## config.mk

```make
export PLATFORM = asap7
export DESIGN_NAME = aoi_delay_line
export DESIGN_NICKNAME = d
export VERILOG_FILES = /design/src/rtl/aoi_delay_line.sv
export SDC_FILE = /design/constraint.sdc
export NUM_CORES = 1
export LEC_CHECK = 0
export BUFFER_PORTS_ARGS = -buffer_cell BUFx2_ASAP7_75t_R
export CAP_MARGIN = 30
export CORE_AREA = 1 1 5.1 5.3
export CORNER = TC
export CTS_BUF_LIST = BUFx8_ASAP7_75t_R
export DETAILED_ROUTE_END_ITERATION = 10
export DIE_AREA = 0 0 6.1 6.3
export MAX_ROUTING_LAYER = M5
export SYNTH_ARGS = -nofsm -noshare
export SYNTH_HDL_FRONTEND = slang
export SYNTH_SLANG_ARGS = --single-unit
```

## constraint.sdc

```tcl
# times in ps, capacitances in fF
create_clock -name clk -period 136 [get_ports clk]
set_input_delay 27.2 -clock clk [delete_from_list [all_inputs] [get_ports clk]]
set_output_delay 27.2 -clock clk [all_outputs]
set_load 1 [all_outputs]
```

## src/rtl/aoi_delay_line.sv

```systemverilog
`default_nettype none
// ============================================================================
//  Module      : aoi_delay_line
//  Description : DEPTH-stage shift register with synchronous clear; carries
//                {valid, stim} alongside the gate under test.
//  Revision    : 1.0 - initial release
// ============================================================================
module aoi_delay_line #(
    parameter int W     = 5,
    parameter int DEPTH = 1
) (
    input  logic         clk,
    input  logic         rst_n,
    input  logic [W-1:0] in,
    output logic [W-1:0] out
);

    logic [W-1:0] r_stage [DEPTH];

    // Shift one stage per clock; reset flushes every stage
    always_ff @(posedge clk) begin
        if (!rst_n) begin
            for (int i = 0; i < DEPTH; i++) begin
                r_stage[i] <= '0;
            end
        end else begin
            r_stage[0] <= in;
            for (int i = 1; i < DEPTH; i++) begin
                r_stage[i] <= r_stage[i-1];
            end
        end
    end

    assign out = r_stage[DEPTH-1];

endmodule
`default_nettype wire

```

==> qor.yml, run 1 <==
yosys:
  async_flop_share_pct: 0
  synth-compound-area-share_pct: 0
  synth_xor_area_share_pct: 0
  synth_fa_ha_area_share_pct: 0
  synth.area.top_cells: "DFFHQNx1, AND2x2, INVx1"
  syn_inst: 15
  yosys.area_share.simple_pct: 20.7
  synth_seq_cells: 5
  synth_top_cells_by_count: "AND2x2, DFFHQNx1, INVx1"
  synth_top_area_share_pct: 69.0
  ys.warnings.count: 1
  synth.avg_cell_area_um2: 0.141
  ys_seq_area_share_pct: 69.0
  synth_cell_types: 3
  synth_fp_nets: 22
  yosys.area.top_type: "DFFHQNx1"
  ys.flop_type: "DFFHQNx1"
  netlist_area_um2: 2.11
  synth_comb_area_leader: "simple AND/OR/NAND/NOR gates"
floorplan:
  die_area_um2: 38.4
  rows: 15
  die_x_um: 6.10
  initial_core_util_pct: 12.9
  chipHeight_um: 6.30
  core_um2: 16.4
  io_pins: 12
sta:
  whs_ps: 6.52
  finalCritPeriodShare_pct: 105
  fin_ws_ps: -7.07
  period_needed_ps: 143
  worst_slew_pin_slew_ps: 18.0
  slew_headroom_pct: 94.4
  finalMaxSlewViolations: 0
  hold_violations: 0
  fmaxAchievable_mhz: 6990
  grt_setup_unrepaired: "yes"
  setup_viol: 5
layout:
  area_delta_synth_final_pct: 110
  seqCellArea_um2: 1.46
  finalCoreUtilization_pct: 27.0
  largest_reg_flops: 5
  drive_gt1_share_pct: 63.3
  fin_cells: 60
  fill_cells: 85
  top_register: "r_stage"
  reg_top3: "r_stage (5)"
  multi_input_area_um2: 0.437
  antenna_cells: 0
  nets: 38
clock_tree:
  cts_buffers: 3
  numClockSinks: 5
  path_clk_slew_ps: 9
  cts_root_buffer: "BUFx8"
  clock_path_buffers: 2
  htree_levels: 1
  cts_tree: "done"
  cts_setup_buffers: 0
critical_path:
  crit_chain: "INVx1 -> BUFx3"
  crit_buf_inv: 2
  cp-end-kind: "primary output"
  required_ps: 109
  crit_arrival_ps: 116
  critical_path_class: "register to primary output"
  cp_top_family: "flip-flops"
  critPathMaxFanout: 1
  cp_slowest_stage_delay_ps: 48
  critPathSlowestCell: "DFFHQNx1"
  crit_path_start_kind: "register"
detailed_routing:
  wirelength_um: 35
  antenna_left: 0
  wl_m3_um: 12
  wl_m2_um: 6
  first_pass_iters: 1
  num_vias: 141
  drc: 0
  drt_iter0_markers: 0
  avgRoutedWirePerCell_um: 0.583
  routed-wl-m4_um: 9
  via_per_inst: 2.35
pwr:
  p_per_area_nw_per_um2: 34100
  switchingPower_uw: 23.3
  p_leak_uw: 0.00353
  power_uw: 151
  combPwrFrac_pct: 6.9
  p_int_uw: 128
  ir_drop_mv: 5.87
  p_sw_share_pct: 15.4
  p_seq_share_pct: 30.4
  p_clk_share_pct: 62.7
global_routing:
  grt_pass1_vias: 169
  grtUsageTotal_pct: 2.08
  grt_overflow: 0
  grt_pass1_wl_um: 64
  grt_max_degree: 6
placed_design:
  dpl.cell_count: 56
  place_congestion: 0.470
  port_buffers: 11
job:
  cap_violations: 0
outcome:
  violations: "setup timing"
  status: "complete, but fails checks"
hold_path:
  min_to: "r_stage[0][4]$_SDFF_PN0_"
  hold_class: "input port to register"
  hp-start: "in[4]"
  hold_depth: 2
## metal layers
layer,part of all wire [%],global-route usage (%)
M5,20,3.48
M4,26,1.15
M6,0,-
M3,34,2.44
M2,17,1.13
M7,0,-
## stage by stage
| stage | setup WS [ps] | setup TNS, ps | instance area, µm² |
|---|---|---|---|
| global placement | 35.8 | 0 | 3.79 |
| floorplan | 53.5 | 0 | 2.11 |
| detailed placement | 34.9 | 0 | 3.79 |
| CTS | -8.18 | -34.8 | 4.43 |
| finish | -7.07 | -31.7 | 4.43 |
| global route | -12.3 | -49.6 | 4.43 |
## power groups by stage
stage | clock (µW) | sequential, µW | combinational [µW]
finish | 94.9 | 46.0 | 10.4
global route | 99.0 | 46.1 | 11.1
CTS | 96.0 | 46.0 | 10.6
detailed placement | 0 | 46.9 | 9.68
global placement | 0 | 46.9 | 9.68
floorplan | 0 | 46.9 | 3.70
## cell families (layout without fill, tap and decap cells)
| kind of cell | Yosys count | in the layout |
|---|---|---|
| buf+inv | 5 | 20 |
| flops | 5 | 5 |
| simple gates | 5 | 5 |
## worst max path at each step
stage,from,end,cells past startpoint
global route,r_stage[0][3]$_SDFF_PN0_,out[3],2
detailed placement,r_stage[0][3]$_SDFF_PN0_,out[3],2
CTS,r_stage[0][3]$_SDFF_PN0_,out[3],2
finish,r_stage[0][3]$_SDFF_PN0_,out[3],2
global placement,r_stage[0][3]$_SDFF_PN0_,out[3],2
floorplan,r_stage[0][0]$_SDFF_PN0_,out[0],1
## cells in the final DEF, fill, tap and decap left out, drive strengths merged
cell,instances
INV,6
BUF,14
DFFHQN,5
AND2,5
## layout make-up
type / count / share of cell area (%)
clock inverter: 1 / 0.987
multi-input combinational: 5 / 9.87
clock buffer: 3 / 11.8
timing repair buffer: 11 / 19.7
sequential: 5 / 32.9
inverter: 5 / 4.93
tap: 30 / 19.7
## what timing repair did
action | 4_1_cts | 5_1_grt
setup endpoints to repair | 5 | 5
hold buffers | 0 | 0
gates resized for setup | 5 | 0
endpoints found under the hold margin | 0 | 0
Note: power is estimated with default switching activity, not from simulation.
==> inputs of run 2 (changes only) <==
Clock period 136 ps to 170 ps, I/O delays scaled along.
==> run 2 against run 1 <==
Compared with the run above: the flow now finishes without violations; critical path depth unchanged; global-route usage barely moved; total power down 20%; die area stayed put; sequential share of layout area is 0.55 points higher; clock-buffer cell count unchanged; via count unchanged; final area shrank 1.6%; cell count is the same; wire length increased by 2.9%; critical path type unchanged; largest cell class unchanged.
==> qor.yml, run 2 (synthesis gave the netlist of run 1 again) <==
global_routing:
  grt_pass1_vias: 169
  grt_pass1_wl_um: 63
  grt_overflow: 0
  grt_max_degree: 6
  grtUsageTotal_pct: 2.05
sta:
  finalCritPeriodShare_pct: 88.8
  worst_slew_pin_slew_ps: 18.0
  finalMaxSlewViolations: 0
  hold_violations: 0
  fmaxAchievable_mhz: 6630
  slew_headroom_pct: 94.4
  fin_tns_setup_ps: 0
  grt_setup_unrepaired: "no"
  period_needed_ps: 151
  setup_viol: 0
layout:
  nets: 38
  largest_reg_flops: 5
  finalCoreUtilization_pct: 26.6
  antenna_cells: 0
  final_common_cell: "BUFx2"
  fill_cells: 85
  reg_top3: "r_stage (5)"
  final_cell_mix: "BUFx2, INVx1, AND2x2, DFFHQNx1, BUFx8"
  area_delta_synth_final_pct: 106
  drive_gt1_share_pct: 63.3
  top_register: "r_stage"
detailed_routing:
  avgRoutedWirePerCell_um: 0.600
  via_per_inst: 2.35
  antenna_left: 0
  wl_m3_um: 13
  wl_m2_um: 6
  first_pass_iters: 1
  drt_iter0_markers: 0
  routed-wl-m4_um: 8
  drc: 0
  num_vias: 141
  wirelength_um: 36
hold_path:
  hold_class: "input port to register"
job:
  cap_violations: 0
clock_tree:
  numClockSinks: 5
  cts_resized: 0
  clock_path_buffers: 2
  cts_root_buffer: "BUFx8"
  cts_tree: "done"
  cts_setup_buffers: 0
  path_clk_slew_ps: 9
  cts_buffers: 3
  htree_levels: 1
  postCtsHoldBufs: 0
pwr:
  p_leak_uw: 0.00332
  ir_drop_mv: 4.67
  p_per_area_nw_per_um2: 27600
critical_path:
  cp.depth: 2
  critPathSlowestCell: "DFFHQNx1"
  cp_top_family: "flip-flops"
  crit_path_start_kind: "register"
  crit_chain: "INVx1 -> BUFx2"
  crit_start: "r_stage[0][3]$_SDFF_PN0_"
  cp-end-kind: "primary output"
  crit_path_end: "out[3]"
  required_ps: 136
  cp_slowest_stage_delay_ps: 48
  crit_arrival_ps: 117
  critPathMaxFanout: 1
  crit_buf_inv: 2
  critical_path_class: "register to primary output"
floorplan:
  chipHeight_um: 6.30
  initial_core_util_pct: 12.9
  rows: 15
  die_area_um2: 38.4
  die_x_um: 6.10
  core_um2: 16.4
  io_pins: 12
placed_design:
  port_buffers: 11
  place_congestion: 0.470
outcome:
  status: "complete, no violations"
[run 2: changes by cell type in the layout (fill, tap and decap cells not counted)]
cell   delta
BUFx3     -5
BUFx2     +5
[run 2: area by class of cell]
class	count	area, µm²	area share, %
flip-flops and latches	5	1.46	33.4
repair buffers	11	0.802	18.4
multi-input cells	5	0.437	10.0
clock buffers	3	0.525	12.0
clock inverters	1	0.0437	1.00
inverters	5	0.219	5.02
well taps	30	0.875	20.1
[run 2: stage by stage]
| stage | setup slack, ps | cell area [µm²] | power [µW] | hold WS (ps) | std cells |
|---|---|---|---|---|---|
| 2_1_floorplan | 80.7 | 2.11 | 40.4 | 40.0 | 15 |
| 3_3_place_gp | 63.0 | 3.79 | 45.3 | 56.8 | 56 |
| 3_5_place_dp | 62.1 | 3.79 | 45.3 | 56.7 | 56 |
| 4_1_cts | 17.9 | 4.36 | 121 | 13.1 | 60 |
| 5_1_grt | 13.9 | 4.36 | 124 | 12.8 | 60 |
| 6_report | 19.1 | 4.36 | 120 | 13.3 | 60 |
[run 2: report_power, final]
part           leakage (µW)  switching, µW  total [µW]  internal, µW
Combinational       0.00144           2.52        7.56          5.04
Sequential          0.00114          0.464        36.8          36.3
Clock              0.000742           15.6        75.9          60.3
Total               0.00332           18.6         120           102
[run 2: worst min path at each step]
stage	from	end	slack [ps]	cells past startpoint
5_1_grt	in[4]	r_stage[0][4]$_SDFF_PN0_	13	2
3_3_place_gp	in[4]	r_stage[0][4]$_SDFF_PN0_	57	2
3_5_place_dp	in[4]	r_stage[0][4]$_SDFF_PN0_	57	2
2_1_floorplan	in[0]	r_stage[0][0]$_SDFF_PN0_	40	1
6_report	in[4]	r_stage[0][4]$_SDFF_PN0_	13	2
4_1_cts	in[4]	r_stage[0][4]$_SDFF_PN0_	13	2
[run 2: layer usage]
metal,GRT usage (%),part of all wire [%],up-vias
M5,3.48,19,0
M6,-,0,0
M7,-,0,-
M4,1.15,22,9
M3,2.44,36,15
M2,1.02,17,48
M1,-,-,69
==> inputs of run 3 (changes only) <==
Settings changed: CTS_BUF_LIST BUFx8_ASAP7_75t_R to BUFx16f_ASAP7_75t_R, CTS_CLUSTER_DIAMETER set to 25.
Clock period 170 ps to 150 ps, I/O delays scaled along.
==> run 3 against run 2 <==
Compared with the run above: sequential share of layout area down 3.0 points; final area up 10%; critical path depth unchanged; clock-buffer cell count unchanged; sequential cell count unchanged; first-iteration DRC count unchanged; non-clock buffer count unchanged; setup slack worse by 8.2 ps; largest cell class unchanged; largest power group unchanged.
==> qor.yml, run 3 (synthesis gave the netlist of run 1 again) <==
sta:
  grt_setup_unrepaired: "no"
  whs_ps: 17.0
  hold_violations: 0
  period_needed_ps: 139
  slew_headroom_pct: 94.4
  worst_slew_pin_slew_ps: 18.0
  setup_viol: 0
  finalMaxSlewViolations: 0
  finalCritPeriodShare_pct: 92.7
  fin_ws_ps: 10.9
  fin_tns_setup_ps: 0
  fmaxAchievable_mhz: 7190
clock_tree:
  postCtsHoldBufs: 0
  cts_tree: "done"
  clock_path_buffers: 2
  cts_root_buffer: "BUFx16f"
  cts_resized: 0
  cts_buffers: 3
  path_clk_slew_ps: 7
  numClockSinks: 5
  htree_levels: 1
  cts_setup_buffers: 0
pwr:
  p_per_area_nw_per_um2: 45200
  p_leak_uw: 0.00414
  p_clk_share_pct: 76.7
  combPwrFrac_pct: 4.0
  p_sw_share_pct: 14.3
  switchingPower_uw: 31.1
  p_seq_share_pct: 19.3
  ir_drop_mv: 9.31
  p_int_uw: 186
layout:
  antenna_cells: 0
  largest_reg_flops: 5
  multi_input_area_um2: 0.437
  seqCellArea_um2: 1.46
  area_delta_synth_final_pct: 127
  nets: 38
  final_cell_mix: "BUFx2, INVx1, AND2x2, DFFHQNx1, BUFx16f"
  drive_gt1_share_pct: 63.3
  reg_top3: "r_stage (5)"
  top_register: "r_stage"
  final_common_cell: "BUFx2"
  fill_cells: 85
critical_path:
  crit_path_start_kind: "register"
  critPathMaxFanout: 1
  cp-end-kind: "primary output"
  crit_start: "r_stage[0][3]$_SDFF_PN0_"
  crit_arrival_ps: 109
  crit_path_end: "out[3]"
  required_ps: 120
  critical_path_class: "register to primary output"
floorplan:
  rows: 15
  die_x_um: 6.10
  io_pins: 12
  core_um2: 16.4
  die_area_um2: 38.4
  initial_core_util_pct: 12.9
  chipHeight_um: 6.30
detailed_routing:
  first_pass_iters: 1
  wl_m2_um: 7
  routed-wl-m4_um: 8
  wl_m3_um: 13
  wirelength_um: 36
  drt_iter0_markers: 0
  drc: 0
  antenna_left: 0
  via_per_inst: 2.38
  avgRoutedWirePerCell_um: 0.600
  num_vias: 143
placed_design:
  place_congestion: 0.470
  dp_slack_ps: 46.1
  port_buffers: 11
global_routing:
  grt_pass1_wl_um: 66
  grt_max_degree: 6
  grt_pass1_vias: 171
  grtUsageTotal_pct: 2.15
  grt_overflow: 0
job:
  cap_violations: 0
outcome:
  status: "complete, no violations"
hold_path:
  hold_class: "input port to register"
run 3: cell types whose count changed in the layout (fill, tap and decap cells not counted):
cell,previous run,this run
BUFx16f,0,3
BUFx8,3,0
run 3: worst max-delay path, stage by stage (launching register included):
cell and delay (ps):
DFFHQNx1 47, INVx1 9, BUFx2 19
run 3: how the worst min path moves through the flow:
stage | startpoint | to | slack [ps] | cells after the start
global placement | in[4] | r_stage[0][4]$_SDFF_PN0_ | 53 | 2
floorplan | in[0] | r_stage[0][0]$_SDFF_PN0_ | 36 | 1
CTS | in[4] | r_stage[0][4]$_SDFF_PN0_ | 17 | 2
detailed placement | in[4] | r_stage[0][4]$_SDFF_PN0_ | 53 | 2
finish | in[4] | r_stage[0][4]$_SDFF_PN0_ | 17 | 2
global route | in[4] | r_stage[0][4]$_SDFF_PN0_ | 16 | 2
run 3: area by class of cell:
cell class / count / area share, %
clock buffers: 3 / 20.1
flip-flops and latches: 5 / 30.4
clock inverters: 1 / 0.912
inverters: 5 / 4.56
repair buffers: 11 / 16.7
well taps: 30 / 18.2
multi-input cells: 5 / 9.12
run 3: per-layer routing:
layer | GRT usage [%] | up-vias | share of wire, %
M1 | - | 69 | -
M2 | 1.13 | 49 | 19
M3 | 2.44 | 15 | 36
M4 | 1.49 | 10 | 22
M5 | 3.48 | 0 | 19
M6 | - | 0 | 0
M7 | - | - | 0
run 3: through the flow:
| stage | utilization (%) | power, µW | cells | instance area [µm²] |
|---|---|---|---|---|
| floorplan | - | 45.8 | 15 | 2.11 |
| global placement | 23.1 | 51.3 | 56 | 3.79 |
| detailed placement | 23.1 | 51.3 | 56 | 3.79 |
| CTS | 29.2 | 218 | 60 | 4.80 |
| global route | 29.2 | 222 | 60 | 4.80 |
| finish | 29.2 | 217 | 60 | 4.80 |
run 3: power groups by stage:
stage / registers, µW / logic (µW) / clock network, µW
after floorplan: 42.5 / 3.35 / 0
after global placement: 42.5 / 8.78 / 0
after detailed placement: 42.5 / 8.78 / 0
after CTS: 41.9 / 8.78 / 168
after global routing: 42.0 / 9.18 / 171
final: 41.9 / 8.57 / 166
